--- config.mk ---
export PLATFORM = asap7
export DESIGN_NAME = digit_select_k
export DESIGN_NICKNAME = d
export VERILOG_FILES = /design/src/rtl/digit_select_k_pkg.sv /design/src/rtl/digit_stack.sv /design/src/rtl/digit_select_k.sv
export SDC_FILE = /design/constraint.sdc
export NUM_CORES = 1
export LEC_CHECK = 0
export BUFFER_PORTS_ARGS = -buffer_cell BUFx2_ASAP7_75t_R
export CAP_MARGIN = 10
export CORE_ASPECT_RATIO = 0.75
export CORE_MARGIN = 1
export CORE_UTILIZATION = 51
export CORNER = BC
export DETAILED_ROUTE_END_ITERATION = 16
export GPL_TIMING_DRIVEN = 0
export PLACE_DENSITY_LB_ADDON = 0.15
export SKIP_CTS_REPAIR_TIMING = 1
export SLEW_MARGIN = 25
export SYNTH_ARGS = -nofsm -noshare
export SYNTH_HDL_FRONTEND = slang
export SYNTH_SLANG_ARGS = --single-unit
export TNS_END_PERCENT = 20
--- constraint.sdc ---
# times in ps, capacitances in fF
create_clock -name sysclk -period 1880 [get_ports sysclk]
set_input_delay 188 -clock sysclk [delete_from_list [all_inputs] [get_ports sysclk]]
set_output_delay 188 -clock sysclk [all_outputs]
set_load 5 [all_outputs]
--- src/rtl/digit_select_k_pkg.sv ---
// Shared definitions for the digit_select_k block: FSM encoding, BCD width,
// the base-10 constant and a BCD range helper.
package digit_select_k_pkg;

    typedef enum logic [1:0] {
        ST_ACCEPT = 2'd0,
        ST_POP    = 2'd1,
        ST_EMIT   = 2'd2
    } state_t;

    localparam int BCD_W    = 4;
    localparam int BASE_TEN = 10;
    localparam logic [BCD_W-1:0] BCD_MAX = 4'd9;

    function automatic logic bcd_valid(input logic [BCD_W-1:0] d);
        return (d <= BCD_MAX);
    endfunction

endpackage

--- src/rtl/digit_stack.sv ---
// K_SEL-deep BCD digit stack with push/pop, random read index and depth.
module digit_stack
    import digit_select_k_pkg::*;
#(
    parameter int K_SEL = 12
) (
    input  logic                         sysclk,
    input  logic                         reset,
    input  logic                         clr,
    input  logic                         push,
    input  logic                         pop,
    input  logic [BCD_W-1:0]             push_digit,
    input  logic [$clog2(K_SEL+1)-1:0]   rd_idx,
    output logic [BCD_W-1:0]             rd_digit,
    output logic [BCD_W-1:0]             top_digit,
    output logic [$clog2(K_SEL+1)-1:0]   depth
);

    localparam int DEP_W = $clog2(K_SEL + 1);
    localparam int AW    = (K_SEL > 1) ? $clog2(K_SEL) : 1;
    localparam logic [DEP_W-1:0] K_CNT = DEP_W'(K_SEL);

    logic [BCD_W-1:0] mem_r [K_SEL];
    logic [DEP_W-1:0] depth_r;

    // Stack storage and depth pointer; clr wins over push/pop.
    always_ff @(posedge sysclk) begin
        if (reset) begin
            depth_r <= {DEP_W{1'b0}};
            for (int i = 0; i < K_SEL; i++) begin
                mem_r[i] <= {BCD_W{1'b0}};
            end
        end else if (clr) begin
            depth_r <= {DEP_W{1'b0}};
        end else if (push && (depth_r < K_CNT)) begin
            mem_r[AW'(depth_r)] <= push_digit;
            depth_r             <= depth_r + DEP_W'(1'b1);
        end else if (pop && (depth_r != {DEP_W{1'b0}})) begin
            depth_r <= depth_r - DEP_W'(1'b1);
        end else begin
            depth_r <= depth_r;
        end
    end

    // Read ports; out-of-range indices read as zero.
    always_comb begin
        rd_digit  = {BCD_W{1'b0}};
        top_digit = {BCD_W{1'b0}};
        if (rd_idx < K_CNT) begin
            rd_digit = mem_r[AW'(rd_idx)];
        end else begin
            rd_digit = {BCD_W{1'b0}};
        end
        if (depth_r != {DEP_W{1'b0}}) begin
            top_digit = mem_r[AW'(depth_r - DEP_W'(1'b1))];
        end else begin
            top_digit = {BCD_W{1'b0}};
        end
    end

    assign depth = depth_r;

endmodule

--- src/rtl/digit_select_k.sv ---
// Streams fixed-length BCD lines, emits the largest K_SEL-digit subsequence of
// each line (monotonic stack) and keeps a running total of the emitted values.
module digit_select_k
    import digit_select_k_pkg::*;
#(
    parameter int N_DIGITS = 100,
    parameter int K_SEL    = 12,
    parameter int SUM_W    = 64
) (
    input  logic             sysclk,
    input  logic             reset,
    input  logic             in_valid,
    output logic             in_ready,
    input  logic [BCD_W-1:0] in_digit,
    input  logic             in_last,
    output logic             out_valid,
    input  logic             out_ready,
    output logic [BCD_W-1:0] out_digit,
    output logic             out_last,
    input  logic             clr_total,
    output logic [SUM_W-1:0] total,
    output logic             err
);

    localparam int IDX_W = (N_DIGITS > 1) ? $clog2(N_DIGITS) : 1;
    localparam int DEP_W = $clog2(K_SEL + 1);
    localparam logic [IDX_W-1:0] LAST_IDX  = IDX_W'(N_DIGITS - 1);
    localparam logic [DEP_W-1:0] K_CNT     = DEP_W'(K_SEL);
    localparam logic [DEP_W-1:0] LAST_EMIT = DEP_W'(K_SEL - 1);

    state_t           state_r, state_next_s;
    logic             in_ready_r;
    logic [BCD_W-1:0] pend_r;
    logic [IDX_W-1:0] idx_r;
    logic             err_r;
    logic [DEP_W-1:0] emit_idx_r;
    logic             out_valid_r;
    logic [BCD_W-1:0] out_digit_r;
    logic             out_last_r;
    logic [SUM_W-1:0] value_r;
    logic [SUM_W-1:0] total_r;

    logic             stk_clr_s, stk_push_s, stk_pop_s;
    logic [DEP_W-1:0] stk_rd_idx_s, stk_depth_s;
    logic [BCD_W-1:0] stk_rd_digit_s, stk_top_s;

    logic             accept_s, at_last_s, drop_s, fmt_err_s;
    logic             out_xfer_s, line_done_s, can_pop_s;
    logic [31:0]      room_s;
    logic [BCD_W-1:0] first_digit_s;
    logic [SUM_W-1:0] line_value_s;

    digit_stack #(.K_SEL(K_SEL)) u_stack (
        .sysclk     (sysclk),
        .reset      (reset),
        .clr        (stk_clr_s),
        .push       (stk_push_s),
        .pop        (stk_pop_s),
        .push_digit (pend_r),
        .rd_idx     (stk_rd_idx_s),
        .rd_digit   (stk_rd_digit_s),
        .top_digit  (stk_top_s),
        .depth      (stk_depth_s)
    );

    assign accept_s    = in_valid & in_ready_r;
    assign at_last_s   = (idx_r == LAST_IDX);
    assign drop_s      = accept_s & ((in_last & ~at_last_s) | ~bcd_valid(in_digit));
    assign fmt_err_s   = drop_s | (accept_s & ~in_last & at_last_s);
    assign out_xfer_s  = out_valid_r & out_ready;
    assign line_done_s = out_xfer_s & out_last_r;
    assign line_value_s = value_r * SUM_W'(BASE_TEN) + SUM_W'(out_digit_r);

    // Popping is only allowed while the remaining digits can still refill K_SEL slots.
    assign room_s    = 32'(stk_depth_s) + 32'(N_DIGITS) - 32'(idx_r) - 32'd1;
    assign can_pop_s = (stk_depth_s != {DEP_W{1'b0}}) & (stk_top_s < pend_r) &
                       (room_s >= 32'(K_SEL));
    assign first_digit_s = (stk_depth_s == {DEP_W{1'b0}}) ? pend_r : stk_rd_digit_s;

    // Next-state and stack control.
    always_comb begin
        state_next_s = state_r;
        stk_push_s   = 1'b0;
        stk_pop_s    = 1'b0;
        stk_clr_s    = 1'b0;
        stk_rd_idx_s = {DEP_W{1'b0}};
        case (state_r)
            ST_ACCEPT: begin
                if (drop_s) begin
                    stk_clr_s = 1'b1;
                end else if (accept_s) begin
                    state_next_s = ST_POP;
                end else begin
                    state_next_s = ST_ACCEPT;
                end
            end
            ST_POP: begin
                if (can_pop_s) begin
                    stk_pop_s = 1'b1;
                end else begin
                    stk_push_s = (stk_depth_s < K_CNT);
                    if (at_last_s) begin
                        state_next_s = ST_EMIT;
                    end else begin
                        state_next_s = ST_ACCEPT;
                    end
                end
            end
            ST_EMIT: begin
                stk_rd_idx_s = emit_idx_r + DEP_W'(1'b1);
                if (line_done_s) begin
                    stk_clr_s    = 1'b1;
                    state_next_s = ST_ACCEPT;
                end else begin
                    state_next_s = ST_EMIT;
                end
            end
            default: begin
                state_next_s = ST_ACCEPT;
            end
        endcase
    end

    // Control registers: state, ready, pending digit, line index, sticky error.
    always_ff @(posedge sysclk) begin
        if (reset) begin
            state_r    <= ST_ACCEPT;
            in_ready_r <= 1'b0;
            pend_r     <= {BCD_W{1'b0}};
            idx_r      <= {IDX_W{1'b0}};
            err_r      <= 1'b0;
        end else begin
            state_r    <= state_next_s;
            in_ready_r <= (state_next_s == ST_ACCEPT);
            if (accept_s) begin
                pend_r <= in_digit;
            end else begin
                pend_r <= pend_r;
            end
            if (drop_s || line_done_s) begin
                idx_r <= {IDX_W{1'b0}};
            end else if ((state_r == ST_POP) && !can_pop_s && !at_last_s) begin
                idx_r <= idx_r + IDX_W'(1'b1);
            end else begin
                idx_r <= idx_r;
            end
            if (fmt_err_s) begin
                err_r <= 1'b1;
            end else begin
                err_r <= err_r;
            end
        end
    end

    // Output digit register and line value accumulation.
    always_ff @(posedge sysclk) begin
        if (reset) begin
            out_valid_r <= 1'b0;
            out_digit_r <= {BCD_W{1'b0}};
            out_last_r  <= 1'b0;
            emit_idx_r  <= {DEP_W{1'b0}};
            value_r     <= {SUM_W{1'b0}};
        end else if ((state_r == ST_POP) && (state_next_s == ST_EMIT)) begin
            out_valid_r <= 1'b1;
            out_digit_r <= first_digit_s;
            out_last_r  <= (LAST_EMIT == {DEP_W{1'b0}});
            emit_idx_r  <= {DEP_W{1'b0}};
            value_r     <= {SUM_W{1'b0}};
        end else if (line_done_s) begin
            out_valid_r <= 1'b0;
            out_digit_r <= {BCD_W{1'b0}};
            out_last_r  <= 1'b0;
            emit_idx_r  <= {DEP_W{1'b0}};
            value_r     <= {SUM_W{1'b0}};
        end else if (out_xfer_s) begin
            out_digit_r <= stk_rd_digit_s;
            out_last_r  <= ((emit_idx_r + DEP_W'(1'b1)) == LAST_EMIT);
            emit_idx_r  <= emit_idx_r + DEP_W'(1'b1);
            value_r     <= line_value_s;
        end else begin
            out_valid_r <= out_valid_r;
            out_digit_r <= out_digit_r;
            out_last_r  <= out_last_r;
            emit_idx_r  <= emit_idx_r;
            value_r     <= value_r;
        end
    end

    // Running total; a clear coinciding with line completion keeps that line's value.
    always_ff @(posedge sysclk) begin
        if (reset) begin
            total_r <= {SUM_W{1'b0}};
        end else if (line_done_s) begin
            total_r <= clr_total ? line_value_s : (total_r + line_value_s);
        end else if (clr_total) begin
            total_r <= {SUM_W{1'b0}};
        end else begin
            total_r <= total_r;
        end
    end

    assign in_ready  = in_ready_r;
    assign out_valid = out_valid_r;
    assign out_digit = out_digit_r;
    assign out_last  = out_last_r;
    assign total     = total_r;
    assign err       = err_r;

endmodule
==> results.yml, run 1 <==
global_routing:
  first_global_vias: 29050
  grt_start_max_net_pins: 23
  grt_usage_pct: 14.73
  grt_pass1_wl_um: 16550
  grt_overflow: 0
placement:
  gp_congestion: 0.6482
  port_buffers: 80
  hpwl_um: 9096
clocking:
  cts.sinks: 204
  root_buffer: "BUFx8"
  cts_max_path_buffers: 3
  clk_latency_ps: 69
  htree_levels: 1
  tritoncts: "built"
  path_clk_slew_ps: 14
  cts_buffers: 15
synth:
  yosysSeqAreaShare_pct: 15.21
  yosysWarnings: 3
  async_flop_share_pct: 0
  syn-num-nets: 3483
  synth-seq-cells: 204
  synthCells: 3465
  syn_avg_cell_area_um2: 0.1129
  syn_area_um2: 391.1
  synthFlopType: "DFFHQNx1"
  ys_types: 55
floorplanning:
  rows: 88
  die_area_um2: 882.8
  initial_core_util_pct: 51.58
  fp.dieW_um: 33.98
  die_h_um: 25.98
  core_area_um2: 758.3
  pin_count: 82
layout:
  num-fill-cells: 4105
  drive_above_1_share_pct: 41.68
  diodes: 0
  areaGrowthSynthToFinish_pct: 4.854
  layout.nets: 3580
  post-route-util_pct: 54.08
drt:
  final_antenna_net_count: 0
  viasPerCell: 9.068
  dr_total_vias: 34380
  wl_um: 11350
  drc: 0
  avgRoutedWirePerCell_um: 2.993
  dr.pass1.iters: 4
  drt_iter0_markers: 764
timing:
  finalCritPeriodShare_pct: 45.85
  finClkSkew_ps: 7.658
  layout_min_cycle_time_ps: 862.0
  rsz0062_at_grt: "false"
  finalSetupViolCount: 0
  worst_pin_slew_ps: 99.39
  drv_slew: 0
  tns_ps: 0
  fmax_mhz: 1160
  slew_headroom_pct: 68.94
  hold_viol: 0
power_and_ir_drop:
  switching_share_pct: 24.87
  pwr-share-clk_pct: 47.2
  seq_power_share_pct: 47.2
  leakagePower_nw: 320.3
  p_sw_uw: 86.54
  powerDensity_mw_per_mm2: 848.4
  peakVddDrop_v: 0.0006220
  cellInternalPower_uw: 261.1
  p_comb_share_pct: 5.6
setup_path:
  crit_required_ps: 1936
  crit_arrival_ps: 918
  start_kind: "flop"
  r2r_slack_ps: 1018
  crit_type: "reg -> reg"
  crit_path_end_kind: "flop"
  worstPathMaxFanout: 8
job:
  drv_cap: 0
hold_path:
  hold_class: "reg -> reg"
run_status:
  outcome: "finished, final reports clean"
power groups by stage:
stage	Clock, mW	Combinational, mW	Sequential (mW)
final	0.164	0.0194	0.164
after global routing	0.169	0.0198	0.164
after CTS	0.164	0.0190	0.165
after detailed placement	0	0.0190	0.170
after global placement	0	0.0188	0.170
after floorplan	0	0.0140	0.170
critical path, cell delays in order (launching register included):
cell,delay (ps)
DFFHQNx1,44
BUFx6f,19
INVx1,23
FAx1,86
OR4x2,54
AO21x1,19
OR3x2,31
AOI221x1,24
AND4x1,42
AND4x1,46
AND5x1,49
XNOR2x2,34
XNOR2x2,30
OR5x1,30
OA211x2,30
AND2x4,18
OA211x2,29
OAI21x1,24
AOI21x1,21
OA211x2,34
OAI21x1,20
AO21x1,24
AO22x1,27
XNOR2x2,27
OR4x1,25
OA211x2,26
INVx1,6
registers in the layout, summed over array words and instances (netlist names):
| signal | count |
|---|---|
| err | 1 |
| idx_r | 7 |
| out_digit | 4 |
| u_stack.mem_r | 48 |
| out_last | 1 |
| emit_idx_r | 4 |
| value_r | 63 |
| total | 64 |
| pend_r | 4 |
| u_stack.depth | 4 |
| in_ready | 1 |
| out_valid | 1 |
| state_r | 2 |
cell type report:
class | count | area [um^2] | share of cell area [%]
plain buffers | 198 | 15.27 | 3.723
clock buffers | 20 | 5.919 | 1.444
clock inverters | 5 | 0.7873 | 0.1920
inverters | 300 | 13.15 | 3.207
multi-input cells | 2763 | 303.2 | 73.94
flip-flops and latches | 204 | 59.49 | 14.51
well taps | 221 | 6.444 | 1.571
repair buffers | 80 | 5.832 | 1.422
synthesized netlist by cell type (all sizes together) (34+ instances only):
library cell / instances / area [um^2]
AND2: 266 / 23.39
AND3: 165 / 14.43
AND4: 34 / 3.485
AO21: 279 / 24.44
AO22: 42 / 5.511
AO221: 43 / 6.269
AO32: 71 / 8.281
AOI21: 77 / 8.981
BUF: 198 / 15.27
DFFHQN: 204 / 59.49
INV: 300 / 13.15
MAJ: 97 / 12.73
NAND2: 239 / 20.97
NOR2: 130 / 11.43
OA21: 146 / 14.90
OA211: 146 / 17.03
OAI21: 145 / 16.91
OR2: 141 / 12.33
OR3: 215 / 19.11
OR4: 44 / 4.593
XNOR2: 213 / 34.22
XOR2: 92 / 14.75
metrics by stage:
| stage | setup slack [ps] | instance area [um^2] | cells | power (mW) | hold WS (ps) |
|---|---|---|---|---|---|
| after floorplan | 1102 | 391.1 | 3465 | 0.1838 | 36.19 |
| after global placement | 1027 | 403.4 | 3766 | 0.1887 | 41.50 |
| after detailed placement | 1026 | 403.4 | 3766 | 0.1888 | 41.61 |
| after CTS | 1028 | 410.1 | 3791 | 0.3480 | 41.88 |
| after global routing | 996.4 | 410.1 | 3791 | 0.3534 | 43.25 |
| final | 1018 | 410.1 | 3791 | 0.3479 | 42.88 |
logic make-up (layout without fill, tap and decap cells):
kind of cell	count (synthesis)	count (layout)	share of synthesized area, %
xor gates and xnor gates	305	305	12.52
DFF	204	204	15.21
buffers and inverters	498	603	7.266
AOI/OAI and AO/OA	1063	1063	31.17
adders and majority gates	105	105	3.672
and+or+nand+nor	1290	1290	30.16
metal layers:
metal | global-route usage, % | wire, um | share of wire (%)
M4 | 4.542 | 1756 | 15
M2 | 38.23 | 4378 | 39
M7 | 0 | 0 | 0
M5 | 1.307 | 169 | 1.5
M6 | 0 | 8 | 0.071
M3 | 27.53 | 5034 | 44
layout by cell type (no fill, tap or decap), types with 9 or more instances in the layout:
master    instances
AND2x2          264
AND3x1          165
AND4x1           33
AO211x2           9
AO21x1          277
AO221x1          43
AO22x1           42
AO32x1           71
AOI211x1         12
AOI21x1          77
AOI221x1         10
AOI22x1          16
BUFx16f          12
BUFx2           264
BUFx6f            9
DFFHQNx1        204
INVx1           298
MAJx2            97
NAND2x1         238
NAND3x1          20
NOR2x1          129
NOR3x1           14
OA211x2         146
OA21x2          146
OA22x2           13
OA31x2           12
OA33x2           22
OAI21x1         145
OAI22x1          14
OR2x2           141
OR3x1           204
OR4x1            37
OR5x1            13
XNOR2x2         209
XOR2x2           92
path summary, 6_finish.rpt:
check | start | end | depth (start not counted)
worst min-delay path | u_stack.mem_r[0][0] | u_stack.mem_r[0][0] | 1
worst max register to register | value_r[3] | total[53] | 26
worst max-delay path | value_r[3] | total[53] | 26
worst min register to register | u_stack.mem_r[0][0] | u_stack.mem_r[0][0] | 1
(Power assumes the default switching activity.)
==> run 2: changes to the inputs <==
--- a/config.mk
+++ b/config.mk
@@ -5,6 +5,7 @@
 export SDC_FILE = /design/constraint.sdc
 export NUM_CORES = 1
 export LEC_CHECK = 0
+export ABC_AREA = 1
 export BUFFER_PORTS_ARGS = -buffer_cell BUFx2_ASAP7_75t_R
 export CAP_MARGIN = 10
 export CORE_ASPECT_RATIO = 0.75
==> constraint.sdc (replaced) <==
# times in ps, capacitances in fF
create_clock -name sysclk -period 780 [get_ports sysclk]
set_input_delay 78 -clock sysclk [delete_from_list [all_inputs] [get_ports sysclk]]
set_output_delay 78 -clock sysclk [all_outputs]
set_load 5 [all_outputs]
==> run 2 against run 1 <==
Largest power group unchanged. Clock skew rose by 0.83 ps. Synthesized cell count up 5.4%. Wire length decreased by 8.6%. Sequential cell count is the same. Critical endpoint is now total[62]. Global-route usage is 0.94 points lower. Via count fell by 11%. Clock-buffer cell count did not move.
==> results.yml, run 2 <==
synth:
  yosysWarnings: 3
  yosysSeqAreaShare_pct: 15.15
  synthMostInstantiatedCell: "NAND2x1"
  async_flop_share_pct: 0
  synthFlopType: "DFFHQNx1"
  syn-num-nets: 3669
  yosys.area_share.simple_pct: 33.02
  yosys-top-cells-area: "DFFHQNx1 15%, NAND2x1 13%, XOR2x2 11%, NOR2x1 11%, AOI21x1 9.3%"
  synth-compound-area-share_pct: 29.18
  synth_comb_area_leader: "simple AND/OR/NAND/NOR gates"
  ys_types: 40
  yosysTopAreaCell: "DFFHQNx1"
  syn_area_um2: 392.6
  synthCells: 3651
  synth-seq-cells: 204
  synthAdderAreaFrac_pct: 0.9173
  synthTopCellsByCount: "597 x NAND2x1, 561 x INVx1, 474 x NOR2x1"
  synth_xor_area_share_pct: 13.16
  syn_avg_cell_area_um2: 0.1075
  synth_top_area_share_pct: 15.15
floorplanning:
  core_area_um2: 759.6
  rows: 88
  pin_count: 82
  die_h_um: 26.03
  fp.dieW_um: 34.04
  initial_core_util_pct: 51.69
  die_area_um2: 885.9
setup_path:
  slowest_delay_ps: 54
  cp_common_cell: "NAND2x2"
  cp_slowest_cell: "DFFHQNx1"
  crit_path_end_kind: "flop"
  crit_required_ps: 833
  start_kind: "flop"
  r2r_cells: 29
  crit_arrival_ps: 741
  worstPathMaxFanout: 9
  crit_type: "reg -> reg"
power_and_ir_drop:
  powerDensity_mw_per_mm2: 1913
  leakagePower_nw: 285.8
  peakVddDrop_v: 0.002115
  fin_total_pwr_uw: 784.4
clocking:
  cts.sinks: 204
  root_buffer: "BUFx8"
  tritoncts: "built"
  path_clk_slew_ps: 13
  cts_max_path_buffers: 3
  cts_buffers: 14
  clk_latency_ps: 69
  htree_levels: 1
drt:
  wl_m2_um: 4372
  route.m3.wl_um: 4708
  final_antenna_net_count: 0
  drt_iter0_markers: 380
  wl_um: 10370
  dr_total_vias: 30730
  drc: 0
  m4_length_um: 1187
  dr.pass1.iters: 4
  viasPerCell: 7.732
  avgRoutedWirePerCell_um: 2.609
placement:
  hpwl_um: 8761
  gp_congestion: 0.6406
  place_ws_ps: 101.5
  port_buffers: 79
  postPlaceCellArea_um2: 404.8
  placed_cells: 3951
timing:
  rsz0062_at_grt: "false"
  slew_headroom_pct: 69.94
  fmax_mhz: 1454
  finalCritPeriodShare_pct: 88.20
  finalSetupViolCount: 0
  worst_pin_slew_ps: 96.19
  tns_ps: 0
  layout_min_cycle_time_ps: 687.9
  drv_slew: 0
  finClkSkew_ps: 8.492
  whs_ps: 27.72
  hold_viol: 0
  timing.final.ws_setup_ps: 92.05
job:
  drv_cap: 0
layout:
  areaGrowthSynthToFinish_pct: 4.460
  final_area_um2: 410.1
  final_cell_mix: "597 x NAND2x1, 561 x INVx1, 474 x NOR2x1"
  layout.nets: 3764
  drive_above_1_share_pct: 23.31
  final_common_cell: "NAND2x1"
  post-route-util_pct: 53.99
  instances_no_fill: 3974
  largest_reg_flops: 64
  diodes: 0
  seq_area_um2: 59.49
  multi_input_area_um2: 299.4
  num-fill-cells: 4528
hold_path:
  holdPathStages: 2
  hold_class: "in -> reg"
global_routing:
  grt_pass1_wl_um: 15200
  first_global_vias: 26150
  grt_overflow: 0
  grt_start_max_net_pins: 23
  grt_usage_pct: 13.78
run_status:
  outcome: "finished, final reports clean"
[run 2: cell count changes in the layout (fill, tap and decap cells not counted), sizes merged, moves of 136 or more]
cell,delta
XNOR2,-161
INV,+266
NAND2,+376
OR2,-136
AOI21,+237
NOR2,+360
XOR2,+178
OR3,-211
AND2,-144
[run 2: layout make-up]
type	instances	area share (%)
plain buffers	115	2.140
repair buffers	79	1.404
clock inverters	3	0.06044
clock buffers	20	1.234
flip-flops and latches	204	14.51
multi-input cells	2765	73.01
inverters	567	6.072
well taps	221	1.571
[run 2: report_power, final]
| part | internal (mW) | leakage (nW) | switching (mW) |
|---|---|---|---|
| clock | 0.182 | 5.14 | 0.160 |
| combinational | 0.0127 | 247 | 0.0333 |
| sequential | 0.395 | 33.6 | 0.000710 |
[run 2: per-layer routing]
layer / global-route usage [%] / vias up / share of wire, %
M7: 0 / - / 0
M6: 0 / 0 / 0
M5: 0.8196 / 2 / 0.94
M4: 3.042 / 139 / 11
M3: 26.27 / 1732 / 45
M2: 36.72 / 16980 / 42
M1: - / 11870 / -
[run 2: worst paths after layout]
| path | end | slack, ps | from |
|---|---|---|---|
| max | total[62] | 92 | value_r[1] |
| min | pend_r[0] | 28 | in_digit[0] |
| max reg2reg | total[62] | 92 | value_r[1] |
| min reg2reg | u_stack.mem_r[7][2] | 45 | u_stack.mem_r[7][2] |
[run 2: cells by family after synthesis]
family | Yosys count
AO/OA/AOI/OAI | 1035
XOR/XNOR | 322
adder cells (fa/ha/maj) | 23
buffers and inverters | 682
flip-flops | 204
AND/OR/NAND/NOR | 1385
[run 2: worst max-delay path, delay by kind of cell (launching register included)]
kind	cells	cell delay [ps]
flip-flops	1	54
adder cells (fa/ha/maj)	1	34
XOR/XNOR	3	98
AND/OR/NAND/NOR	14	297
buffers and inverters	3	54
AO/OA/AOI/OAI	8	114
